--- src/rtl/traffic_phase_ctrl.sv ---
// traffic_phase_ctrl: main/side intersection sequencer driving a countdown timer; `NIGHT_FLASH_EN adds a night flashing mode
module traffic_phase_ctrl #(
  parameter logic [3:0] T_BASE = 4'd6,
  parameter logic [3:0] T_EXT  = 4'd3,
  parameter logic [3:0] T_YEL  = 4'd2,
  parameter logic [3:0] T_WALK = 4'd4
) (
  input  logic       clk,
  input  logic       sys_reset,
  input  logic       sensor,
  input  logic       walk_request,
`ifdef NIGHT_FLASH_EN
  input  logic       night_mode,
`endif
  input  logic       expired,
  output logic       start_timer,
  output logic [3:0] timer_value,
  output logic [2:0] main_light,
  output logic [2:0] side_light,
  output logic       walk_lamp,
  output logic [2:0] phase
);
  localparam logic [3:0] D_BASE = (T_BASE == 4'd0) ? 4'd1 : T_BASE;
  localparam logic [3:0] D_EXT  = (T_EXT  == 4'd0) ? 4'd1 : T_EXT;
  localparam logic [3:0] D_YEL  = (T_YEL  == 4'd0) ? 4'd1 : T_YEL;
  localparam logic [3:0] D_WALK = (T_WALK == 4'd0) ? 4'd1 : T_WALK;
  typedef enum logic [2:0] {
    MAIN_GREEN  = 3'd0,
    MAIN_YELLOW = 3'd1,
    WALK        = 3'd2,
    SIDE_GREEN  = 3'd3,
    SIDE_EXT    = 3'd4,
`ifdef NIGHT_FLASH_EN
    FLASH       = 3'd6,
`endif
    SIDE_YELLOW = 3'd5
  } state_t;
  state_t state, nxt;
  logic [1:0] sensor_q, walk_q;
  logic sensor_s, walk_s, night_s, armed, load_req, walk_pending, take;
  logic [2:0] main_nxt, side_nxt;
  logic [3:0] dur_nxt;
  assign sensor_s = sensor_q[1];
  assign walk_s = walk_q[1];
  assign take = armed & expired;
  assign phase = state;
`ifdef NIGHT_FLASH_EN
  logic [1:0] night_q;
  logic flash_on, flash_nxt;
  assign night_s = night_q[1];
  // night_mode synchroniser and the flashing on/off half of the FLASH phase
  always_ff @(posedge clk or posedge sys_reset)
    if (sys_reset) begin
      night_q <= '0;
      flash_on <= 1'b0;
    end else begin
      night_q <= {night_q[0], night_mode};
      flash_on <= flash_nxt;
    end
`else
  assign night_s = 1'b0;
`endif
  // two-flop synchronisers for the asynchronous board inputs
  always_ff @(posedge clk or posedge sys_reset)
    if (sys_reset) begin
      sensor_q <= '0;
      walk_q <= '0;
    end else begin
      sensor_q <= {sensor_q[0], sensor};
      walk_q <= {walk_q[0], walk_request};
    end
  // phase register
  always_ff @(posedge clk or posedge sys_reset)
    if (sys_reset) state <= MAIN_GREEN;
    else state <= nxt;
  // next phase, only on an armed expiry; an idle MAIN_GREEN expiry re-enters itself to reload the timer
  always_comb begin
    nxt = state;
    if (take)
      case (state)
        MAIN_GREEN:  nxt = (sensor_s || walk_pending || night_s) ? MAIN_YELLOW : MAIN_GREEN;
`ifdef NIGHT_FLASH_EN
        MAIN_YELLOW: nxt = night_s ? FLASH : walk_pending ? WALK : SIDE_GREEN;
        FLASH:       nxt = night_s ? FLASH : MAIN_GREEN;
`else
        MAIN_YELLOW: nxt = walk_pending ? WALK : SIDE_GREEN;
`endif
        WALK:        nxt = sensor_s ? SIDE_GREEN : MAIN_GREEN;
        SIDE_GREEN:  nxt = sensor_s ? SIDE_EXT : SIDE_YELLOW;
        SIDE_EXT:    nxt = SIDE_YELLOW;
        SIDE_YELLOW: nxt = MAIN_GREEN;
        default:     nxt = MAIN_GREEN;
      endcase
  end
  // lamps and load value of the phase being entered; registered below so the lamp drives never glitch
  always_comb begin
    main_nxt = (nxt == MAIN_GREEN) ? 3'b001 : (nxt == MAIN_YELLOW) ? 3'b010 : 3'b100;
    side_nxt = (nxt == SIDE_GREEN || nxt == SIDE_EXT) ? 3'b001 : (nxt == SIDE_YELLOW) ? 3'b010 : 3'b100;
    dur_nxt = (nxt == MAIN_YELLOW || nxt == SIDE_YELLOW) ? D_YEL : (nxt == WALK) ? D_WALK :
              (nxt == SIDE_EXT) ? D_EXT : D_BASE;
`ifdef NIGHT_FLASH_EN
    flash_nxt = (take && nxt == FLASH) ? (state != FLASH || !flash_on) : flash_on;
    if (nxt == FLASH) begin
      main_nxt = flash_nxt ? 3'b010 : 3'b000;
      side_nxt = flash_nxt ? 3'b100 : 3'b000;
      dur_nxt = D_YEL;
    end
`endif
  end
  // timer handshake, walk latch and registered lamp outputs
  always_ff @(posedge clk or posedge sys_reset)
    if (sys_reset) begin
      load_req <= 1'b1;
      start_timer <= 1'b0;
      armed <= 1'b0;
      timer_value <= D_BASE;
      main_light <= 3'b001;
      side_light <= 3'b100;
      walk_lamp <= 1'b0;
      walk_pending <= 1'b0;
    end else begin
      load_req <= 1'b0;
      start_timer <= load_req || take;
      armed <= start_timer || (armed && !take);
      timer_value <= dur_nxt;
      main_light <= main_nxt;
      side_light <= side_nxt;
      walk_lamp <= (nxt == WALK);
      walk_pending <= (take && nxt == WALK) ? 1'b0 : (walk_pending || walk_s);
    end
endmodule

--- config.mk ---
export PLATFORM = ihp-sg13g2
export DESIGN_NAME = traffic_phase_ctrl
export DESIGN_NICKNAME = d
export VERILOG_FILES = /design/src/rtl/traffic_phase_ctrl.sv
export SDC_FILE = /design/constraint.sdc
export NUM_CORES = 1
export LEC_CHECK = 0
export BUFFER_PORTS_ARGS = -buffer_cell sg13g2_buf_2
export CAP_MARGIN = 20
export CORE_AREA = 20 20 83 86
export DETAILED_ROUTE_END_ITERATION = 8
export DIE_AREA = 0 0 103 106
export HOLD_SLACK_MARGIN = 0.05
export PLACE_DENSITY = 0.64
export SYNTH_ARGS = -nofsm -noshare
export SYNTH_HDL_FRONTEND = slang
export SYNTH_SLANG_ARGS = --single-unit
--- constraint.sdc ---
create_clock -name clk -period 1.9 [get_ports clk]
set_input_delay 0.095 -clock clk [delete_from_list [all_inputs] [get_ports clk]]
set_output_delay 0.095 -clock clk [all_outputs]
set_load 0.01 [all_outputs]
Word-level counts from Yosys, hierarchy flattened
Index checks and enable logic that the tools add are counted.
{ "op_classes": {"reduce_logical": 11, "n_bitwise": 1, "eq_ne": 9, "mux": 14} }
{ "op_table": {"columns": ["operator", "n"], "rows": [
  ["3-bit 2-to-1 mux", 8],
  ["3-bit one-hot mux with 5 select lines", 1],
  ["3-bit by 2-bit == test with 1-bit output (second input constant)", 4],
  ["3-bit == test (second input constant)", 3],
  ["3-bit by 1-bit == test with 1-bit output (second input constant)", 2],
  ["3-bit zero test", 2],
  ["1-bit logical OR", 6],
  ["1-bit 2-to-1 mux", 4],
  ["1-bit logical AND", 2],
  ["2-bit 2-to-1 mux", 1],
  ["1-bit bitwise AND", 1],
  ["1-bit zero test", 1]
]} }
{ "word_totals": {"reg_bits": 21, "in_bits": 5, "word_cells": 46, "output_inout_bits": 15} }

Logic depth before layout (Yosys ltp)
Gate-level depths: netlist (run 1).
{ "logic_depth": {"depth_word": 8, "ltp_mapped": 5, "mapped_depth_nobuf": 4} }

Worst setup path after synthesis (run 1)
OpenSTA, ideal clock, no wires.
{ "synth_timing": {"path_kind": "register to register", "from": "register state[0], in the netlist phase[0]", "to": "register timer_value[1]", "n_path_buf": 0, "arrival_ns": 0.660, "path_slack_ns": 1.114, "period_less_slack_ns": 0.786, "required_time_ns": 1.774, "setup_time_ns": 0.126, "stages_incl_launch_ff": 5, "path_cell_list": "dfrbpq_1 > nand3_1 > nor2_2 > a22oi_1 > nor2_1"} }
{ "synth_via": {"elab_chain_cells": 6, "elab_cells_between_ends": 13, "classes_between": "eq/ne (7); mux (4); reduce/logical (2)"} }
{ "synth_rtl": {"columns": ["item", "line_no", "rtl"], "rows": [
  ["start, declared", "38", "state_t state, nxt;"],
  ["start signal, assigned", "75", "else state <= nxt;"],
  ["3-bit == test (tied with other cells)", "80", "case (state)"],
  ["3-bit one-hot mux with 5 select lines", "80", null],
  ["3-bit 2-to-1 mux *", "79", "if (take)"],
  ["3-bit by 2-bit == test with 1-bit output (tied with other cells)", "99", "dur_nxt = (nxt == MAIN_YELLOW || nxt == SIDE_YELLOW) ? D_YEL : (nxt == WALK) ? D_WALK :"],
  ["3-bit 2-to-1 mux / 1-bit logical OR (equally long branches)", "99", null],
  ["3-bit 2-to-1 mux *", "99", null],
  ["end signal, assigned", "125", "timer_value <= dur_nxt;"],
  ["end, declared", "17", "output logic [3:0] timer_value,"]
]} }
Every way passes the cells marked *; elsewhere a longest branch is shown, timed or not.

Worst setup path in the final report (run 1)
{ "layout_timing": {"from": "register state[1], in the netlist phase[1]", "to": "register state[0], in the netlist phase[0]"} }
{ "layout_via": {"elab_chain_cells": 3, "elab_cells_between_ends": 7, "classes_between": "eq/ne (4); mux (2); reduce/logical (1)"} }
{ "layout_rtl": {"columns": ["item", "line_no"], "rows": [
  ["3-bit == test (tied with other cells)", "80"],
  ["3-bit one-hot mux with 5 select lines *", "80"],
  ["3-bit 2-to-1 mux *", "79"],
  ["via nxt[0]", "38"]
]} }
Mark *: on every way through the listed nets, which the timed path passes. The rest lies on a longest branch.

==> out/metrics.cfg, run 1 <==
[status]
status = finished, final reports clean

[routing]
drt_first_pass_iters = 4
drc_errors = 0
vias = 705
routedWlPerCell_um = 21.3
routed_wl_um = 2630
drtIter0Drc = 39
antenna_left = 0
via_per_inst = 5.73

[sta]
hold_violations = 0
min_period_ns = 0.984
fmax_mhz = 1020
finalSetupViolations = 0
fin_ws_ns = 0.916
tightest_slew_ns = 0.276
clock-skew-final_ns = 0.00605
max_slew_margin = 0.890
drv_slew = 0
finalSetupTns_ns = 0
rsz0062_at_grt = false
fin_crit_sh = 0.518
fanout_violations = 0

[logic_synthesis]
synth.most_common_cell = dfrbpq_1
avgSynthCellArea_um2 = 18.0
synth_commonest_cells = dfrbpq_1, nor2_1, o21ai_1, inv_1, nand3_1
yosys-top-cells-area = dfrbpq_1, nor2_1, o21ai_1
post-synth-top-area-cell = dfrbpq_1
synth_area_mm2 = 0.00167
synth.yosys.warnings = 1
synth_top_area_share = 0.615
ys_ff_latch = 21
seq_area_frac_synth = 0.615
synth-main-ff-cell = dfrbpq_1
netlist_instances = 93
synth_cell_types = 25
synth.net_count = 98

[final_layout]
nets = 127
layout-drive-gt1-share = 0.220
diodes = 0
fin_area_mm2 = 0.00193
fin_util = 0.511
syn2layout_area_growth_pct = 15.2

[hold_path]
hp-class = input port to register
hold_path_startpoint = expired

[clock_network]
htreeDepth = 2
cts_buffers = 5
path_clk_slew_ns = 0.06
clock_path_buffers = 2
insertion_delay_ns = 0.19
clock-root-buffer = buf_2
postCtsSetupRepairBufs = 0
cts_tree = done
cts.sinks = 21

[grt]
antenna_found_initial = 0
gr-total-overflow = 0
grt_pass1_vias = 763
grt_first_pass_wirelength_um = 4460
grt_max_degree = 9
grt_use_total = 0.0383

[power_and_ir_drop]
ir_worst_vdd_mv = 5.29
power_density_mw_per_mm2 = 701
leakage_nw = 123

[worst_setup_path]
critPathLaunchType = register
endpoint_kind = register
timing.rr.start = phase[1]
arrival_ns = 1.05
startpoint = phase[1]
path_max_fanout = 8
critical_path_class = register to register
r2r_slack_ns = 0.92
cp_data_required_time_ns = 1.97

[die]
dieArea_mm2 = 0.0109
die_h_um = 106
core.rowCount = 16
taps = 0
die-width_um = 103
num_io_pins = 20
start_util = 0.443
coreArea_mm2 = 0.00377

[placed_design]
gp_congestion = 0.478
numPortBuffers = 18
place_area_mm2 = 0.00183
dp_hpwl_um = 1970
dp_slack_ns = 0.951

[job]
cap_violations = 0

## metrics by stage
stage / hold slack, ns / cells / power, W
final: 0.0919 / 123 / 0.00135
after global routing: 0.0877 / 123 / 0.00143
after CTS: 0.0844 / 123 / 0.00136
after detailed placement: 0.184 / 113 / 0.00121
after global placement: 0.185 / 113 / 0.00121
after floorplan: 0.127 / 93 / 0.00108
## routing by layer
layer	track usage	wire length, µm
Metal2	0.104	1460
Metal3	0.0566	1080
Metal4	0	79
Metal5	0	6
## state kept, by name, summed over array words and instances, names as in the netlist
register,cells
start_timer,1
walk_lamp,1
main_light,3
sensor_q,2
side_light,3
load_req,1
phase,3
walk_q,2
timer_value,3
armed,1
walk_pending,1
## where the power goes
group	switching (W)	internal [W]
clock network	0.0000920	0.0000572
registers	0.0000536	0.000772
logic	0.000213	0.000162
total	0.000359	0.000991
## timing repair
item / in CTS / in global routing
resized for setup: 0 / 0
hold endpoints to repair: 2 / 0
hold buffers: 2 / 0
## worst max-delay path, cell delays in order, from the launching register on
cell and delay, ns:
dfrbpq_1 0.25, buf_1 0.20, nor2b_1 0.22, a221oi_1 0.14, o21ai_1 0.06
## layout make-up
| cell class | instances | area [µm²] |
|---|---|---|
| Fill cell | 225 | 1850 |
| Sequential cell | 21 | 1030 |
| Multi-Input combinational cell | 58 | 539 |
| Timing Repair Buffer | 26 | 240 |
| Clock buffer | 5 | 45.4 |
| Inverter | 8 | 43.5 |
| Clock inverter | 3 | 16.3 |
| Tie cell | 2 | 14.5 |
## kinds of logic after synthesis
kind of cell,synth area share
xor gates and xnor gates,0.00868
DFF,0.615
buffers and inverters,0.0542
other,0.00868
AOI/OAI and AO/OA,0.110
and+or+nand+nor,0.204
## placed cells by master, fill, tap and decap left out, types with 2 or more instances in the layout
| cell | instances |
|---|---|
| a22oi_1 | 2 |
| dfrbpq_1 | 21 |
| nand2b_1 | 4 |
| a21oi_1 | 3 |
| nand2_1 | 3 |
| and2_1 | 2 |
| inv_1 | 11 |
| buf_2 | 23 |
| a21o_1 | 3 |
| o21ai_1 | 9 |
| dlygate4sd3_1 | 2 |
| buf_1 | 6 |
| nor2b_1 | 3 |
| nor2_1 | 13 |
| nand3_1 | 6 |
| nor3_1 | 3 |
## path summary, 6_finish.rpt
check / end / cells past startpoint
min reg2reg: sensor_q[1] / 0
max reg2reg: phase[0] / 4
max: phase[0] / 4
min in group asynchronous: sensor_q[0] / 2
max in group asynchronous: timer_value[2] / 3
min: start_timer / 3
No activity file was read; power rests on OpenSTA's default activity.
==> run 2: changes to the inputs <==
--- a/config.mk
+++ b/config.mk
@@ -11,7 +11,7 @@
 export DETAILED_ROUTE_END_ITERATION = 8
 export DIE_AREA = 0 0 103 106
 export HOLD_SLACK_MARGIN = 0.05
-export PLACE_DENSITY = 0.64
+export PLACE_DENSITY = 0.67
 export SYNTH_ARGS = -nofsm -noshare
 export SYNTH_HDL_FRONTEND = slang
 export SYNTH_SLANG_ARGS = --single-unit
==> constraint.sdc (replaced) <==
create_clock -name clk -period 0.86 [get_ports clk]
set_input_delay 0.043 -clock clk [delete_from_list [all_inputs] [get_ports clk]]
set_output_delay 0.043 -clock clk [all_outputs]
set_load 0.01 [all_outputs]
==> run 2 against run 1 <==
Compared with the run above: final cell count increased by 4.1%; largest power group unchanged; utilization grew 1.9 points; via count increased by 4.8%; combinational power is 150% higher.
==> out/metrics.cfg, run 2 (same netlist as run 1, synthesis figures left out) <==
[die]
core.rowCount = 16  ; unchanged
coreArea_mm2 = 0.00377  ; unchanged
num_io_pins = 20  ; unchanged
dieArea_mm2 = 0.0109  ; unchanged
die_h_um = 106  ; unchanged
taps = 0  ; unchanged
die-width_um = 103  ; unchanged
start_util = 0.443  ; unchanged

[placed_design]
dp_slack_ns = 0.0223  ; -0.929 ns
numPortBuffers = 18  ; unchanged
gp_congestion = 0.498  ; +4.2%
dp_hpwl_um = 2130  ; +8.2%
post-place-cells = 118  ; +4.4%
place_area_mm2 = 0.00190  ; +3.5%

[status]
status = finished, final reports clean

[grt]
grt_use_total = 0.0387  ; +0.000385
grt_first_pass_wirelength_um = 4440  ; -0.49%
grt_max_degree = 9  ; unchanged
gr-total-overflow = 0  ; unchanged
antenna_found_initial = 0  ; unchanged
grt_pass1_vias = 720  ; -5.6%

[routing]
metal2_length_um = 1520  ; +3.8%
drt_first_pass_iters = 4  ; unchanged
vias = 739  ; +4.8%
highest-signal-layer = Metal4
routedWlPerCell_um = 21.7  ; +1.5%
drtIter0Drc = 34  ; -13%
antenna_left = 0  ; unchanged
dr_wl_metal3_um = 1180  ; +9.4%
via_per_inst = 5.77  ; +0.73%
wl_metal4_um = 77  ; -2.5%
routed_wl_um = 2770  ; +5.6%
drc_errors = 0  ; unchanged

[worst_setup_path]
slowest_delay_ns = 0.24  ; about the same
critical_path_class = register to register
cp_data_required_time_ns = 0.93  ; -1.04 ns
startpoint = phase[0]
arrival_ns = 0.86  ; -0.19 ns
endpoint_kind = register
crit_chain = nand3_1, buf_2, nor2_2, a22oi_1, nor2_1
critPathLaunchType = register
critPathSlowestCell = dfrbpq_2
path_max_fanout = 8  ; unchanged
timing.rr.start = phase[0]

[final_layout]
syn2layout_area_growth_pct = 19.5
diodes = 0  ; unchanged
layout-drive-gt1-share = 0.281  ; +0.0617
most-common-layout-cells = buf_2, dfrbpq_1, nor2_1
fin_cells = 128  ; +4.1%
fillers = 206  ; -8.4%
fin_area_mm2 = 0.00200  ; +3.8%
final_common_cell = buf_2
nets = 132  ; +3.9%

[clock_network]
insertion_delay_ns = 0.19  ; about the same
htreeDepth = 2  ; unchanged
cts_buffers = 5  ; unchanged
clock_path_buffers = 2  ; unchanged
cts_tree = done
postCtsSetupRepairBufs = 0  ; unchanged
cts.sinks = 21  ; unchanged
clock-root-buffer = buf_2
path_clk_slew_ns = 0.06  ; about the same

[job]
cap_violations = 0  ; unchanged

[sta]
hold_violations = 0  ; unchanged
finalSetupViolations = 0  ; unchanged
tightest_slew_ns = 0.207  ; -0.0690 ns
fmax_mhz = 1260  ; +24%
fin_crit_sh = 0.922  ; +0.404
max_slew_margin = 0.918  ; +0.0275
drv_slew = 0  ; unchanged
min_period_ns = 0.793  ; -0.191 ns
fin_ws_ns = 0.0672  ; -0.849 ns
clock-skew-final_ns = 0.00349  ; -0.00257 ns
fanout_violations = 0  ; unchanged

[power_and_ir_drop]
ir_worst_vdd_mv = 6.12  ; +16%
total_power_w = 0.00308  ; +130%
power_density_mw_per_mm2 = 1540  ; +120%
leakage_nw = 122  ; -1.0%

[hold_path]
hold_path_startpoint = expired
hp-class = input port to register

[run 2: cell types whose count changed in the layout (fill, tap and decap cells not counted)]
| cell | previous run | this run |
|---|---|---|
| dfrbpq_2 | 0 | 3 |
| buf_8 | 0 | 1 |
| and2_2 | 0 | 1 |
| buf_2 | 23 | 26 |
| and2_1 | 2 | 1 |
| buf_4 | 0 | 1 |
| dfrbpq_1 | 21 | 18 |
[run 2: repair_timing]
item	CTS	global route
resized for setup	0	5
setup endpoints to repair	0	11
hold endpoints to repair	2	0
hold buffers	2	0
[run 2: worst paths after layout]
path                            endpoint  slack [ns]  cells past startpoint
setup / recovery               walk_lamp        0.07                      5
hold / removal                     armed         0.1                      3
setup reg to reg               walk_lamp        0.07                      5
hold reg to reg              sensor_q[1]        0.20                      0
max in group asynchronous  main_light[1]        0.47                      3
min in group asynchronous       phase[2]        0.19                      2
[run 2: metal layers]
layer / up-vias / global-route usage
Metal1: 388 / -
Metal2: 333 / 0.107
Metal4: 0 / 0
Metal5: - / 0
Metal3: 18 / 0.0560
[run 2: layout make-up]
cell class	count	area (µm²)	area share
multi-input combinational	58	541	0.270
tie	2	14.5	0.00726
clock buffer	5	45.4	0.0227
clock inverter	3	16.3	0.00817
sequential	21	1030	0.517
inverter	8	43.5	0.0218
timing repair buffer	31	305	0.152
[run 2: worst max-delay path: cells and delay by family, from the launching register on]
kind	cells	cell delay [ns]
AOI/OAI and AO/OA	1	0.08
buffers and inverters	1	0.12
DFF	1	0.24
and+or+nand+nor	3	0.22
[run 2: where the power goes]
group | switching [W] | internal, W | total [W]
Combinational | 0.000497 | 0.000422 | 0.000920
Clock | 0.000199 | 0.000126 | 0.000326
Sequential | 0.000118 | 0.00172 | 0.00183
Total | 0.000814 | 0.00227 | 0.00308
[run 2: stage by stage]
stage               utilization  hold slack [ns]  TNS, ns
floorplan                     -           0.0752        0
global placement          0.502            0.135        0
detailed placement        0.502            0.135        0
CTS                       0.527           0.0862        0
global route              0.530           0.0889  -0.0176
finish                    0.530           0.0982        0
==> run 3: changes to the inputs <==
--- a/config.mk
+++ b/config.mk
@@ -7,11 +7,13 @@
 export LEC_CHECK = 0
 export BUFFER_PORTS_ARGS = -buffer_cell sg13g2_buf_2
 export CAP_MARGIN = 20
-export CORE_AREA = 20 20 83 86
+export CELL_PAD_IN_SITES_DETAIL_PLACEMENT = 1
+export CELL_PAD_IN_SITES_GLOBAL_PLACEMENT = 1
+export CORE_MARGIN = 20
+export CORE_UTILIZATION = 38
 export DETAILED_ROUTE_END_ITERATION = 8
-export DIE_AREA = 0 0 103 106
 export HOLD_SLACK_MARGIN = 0.05
-export PLACE_DENSITY = 0.67
+export PLACE_DENSITY = 0.73
 export SYNTH_ARGS = -nofsm -noshare
 export SYNTH_HDL_FRONTEND = slang
 export SYNTH_SLANG_ARGS = --single-unit
==> run 3 against run 2 <==
Compared with the run above: via count increased by 0.41%; power rose by 1.2%; critical path depth unchanged; largest cell class unchanged.
==> out/metrics.cfg, run 3 (same netlist as run 1, synthesis figures left out) <==
[final_layout]
syn2layout_area_growth_pct = 22.0
diodes = 0  ; unchanged
final_common_cell = buf_2
most-common-layout-cells = buf_2, dfrbpq_1, buf_1
fin_area_mm2 = 0.00204  ; +2.1%
nets = 137  ; +3.8%
layout-drive-gt1-share = 0.271  ; -0.0106

[sta]
fmax_mhz = 1220  ; -3.3%
fin_crit_sh = 0.953  ; +0.0313
finalSetupViolations = 0  ; unchanged
tightest_slew_ns = 0.227  ; +0.0202 ns
min_period_ns = 0.820  ; +0.0269 ns
clock-skew-final_ns = 0.00301  ; -0.000476 ns
drv_slew = 0  ; unchanged
max_slew_margin = 0.910  ; -0.00804
fin_ws_ns = 0.0403  ; -0.0269 ns
hold_violations = 0  ; unchanged
fanout_violations = 0  ; unchanged
hold_ws_ns = 0.0930  ; -0.00518 ns

[status]
status = finished, final reports clean

[routing]
dr_wl_metal3_um = 1260  ; +7.1%
routedWlPerCell_um = 23.9  ; +10%
vias = 742  ; +0.41%
via_per_inst = 5.58  ; -3.4%
drt_first_pass_iters = 4  ; unchanged
drtIter0Drc = 65  ; +91%
metal2_length_um = 1870  ; +23%
drc_errors = 0  ; unchanged
wl_metal4_um = 55  ; -29%
antenna_left = 0  ; unchanged
routed_wl_um = 3180  ; +15%

[power_and_ir_drop]
power_density_mw_per_mm2 = 1530  ; -0.83%
leakage_nw = 117  ; -4.4%
total_power_w = 0.00312  ; +1.2%
ir_worst_vdd_mv = 11.8  ; +94%

[clock_network]
cts.sinks = 21  ; unchanged
clock-root-buffer = buf_2
cts_tree = done
cts_buffers = 5  ; unchanged
htreeDepth = 2  ; unchanged
insertion_delay_ns = 0.20  ; about the same
clock_path_buffers = 2  ; unchanged
path_clk_slew_ns = 0.06  ; about the same

[worst_setup_path]
path_max_fanout = 7  ; -1
critPathLaunchType = register
endpoint_kind = register
arrival_ns = 0.90  ; +0.04 ns
cp_data_required_time_ns = 0.94  ; about the same
critical_path_class = register to register

[placed_design]
numPortBuffers = 18  ; unchanged
dp_slack_ns = 0.0322  ; +0.00990 ns
gp_congestion = 0.488  ; -2.1%
place_area_mm2 = 0.00190  ; +0.19%
dp_hpwl_um = 2460  ; +16%

[grt]
globalRoutemetal3Util = 0.0599  ; +0.00395
grt_first_pass_wirelength_um = 4950  ; +11%
grt_most_used_layer = Metal2
antenna_found_initial = 0  ; unchanged
grt_pass1_vias = 755  ; +4.9%
metal2_usage = 0.119  ; +0.0120
grt_max_degree = 9  ; unchanged
gr-total-overflow = 0  ; unchanged
grt_use_metal4 = 0.00132  ; +0.00132
grt_use_total = 0.0430  ; +0.00427

[die]
core.rowCount = 16  ; unchanged
start_util = 0.421  ; -0.0226
num_io_pins = 20  ; unchanged
die_h_um = 106  ; +0.33%
die-width_um = 106  ; +3.3%
coreArea_mm2 = 0.00398  ; +5.4%
taps = 0  ; unchanged
dieArea_mm2 = 0.0113  ; +3.6%

[job]
cap_violations = 0  ; unchanged

[hold_path]
hp-class = input port to register

## run 3: cell type report
class	count	area, µm²
fill	286	1940
multi-input combinational	58	550
clock inverter	3	16.3
inverter	8	45.4
clock buffer	5	45.4
tie	2	14.5
timing repair buffer	36	336
sequential	21	1030
## run 3: metal layers
layer,vias up,part of all wire
Metal5,-,0
Metal4,0,0.017
Metal3,14,0.40
Metal2,329,0.59
Metal1,399,-
## run 3: critical path, stage by stage, from the launching register on
cell and delay (ns):
dfrbpq_2 0.22, nand2_2 0.11, buf_1 0.11, nor3_1 0.11, a21oi_1 0.06, o21ai_1 0.09
## run 3: report_power, final
part / switching (W) / internal, W / total (W)
clock network: 0.000215 / 0.000127 / 0.000342
registers: 0.000135 / 0.00172 / 0.00185
logic: 0.000514 / 0.000411 / 0.000925
## run 3: stage by stage
step	TNS, ns	instances	utilization
2_1_floorplan	0	93	-
3_3_place_gp	0	119	0.478
3_5_place_dp	0	119	0.478
4_1_cts	0	129	0.501
5_1_grt	-0.00828	133	0.513
6_report	0	133	0.513
## run 3: final timing paths
check | startpoint | end | slack, ns | depth (start not counted)
min in group asynchronous | sys_reset | walk_q[0] | 0.11 | 2
hold reg to reg | sensor_q[0] | sensor_q[1] | 0.20 | 0
hold / removal | expired | armed | 0.09 | 3
max in group asynchronous | sys_reset | timer_value[0] | 0.45 | 3
setup / recovery | armed | phase[0] | 0.04 | 5
setup reg to reg | armed | phase[0] | 0.04 | 5
## run 3: repair_timing
action	CTS	global route
hold endpoints to repair	2	0
endpoints found under the setup margin	0	8
gates resized for setup	0	7
hold buffers	2	0
setup buffers	0	4
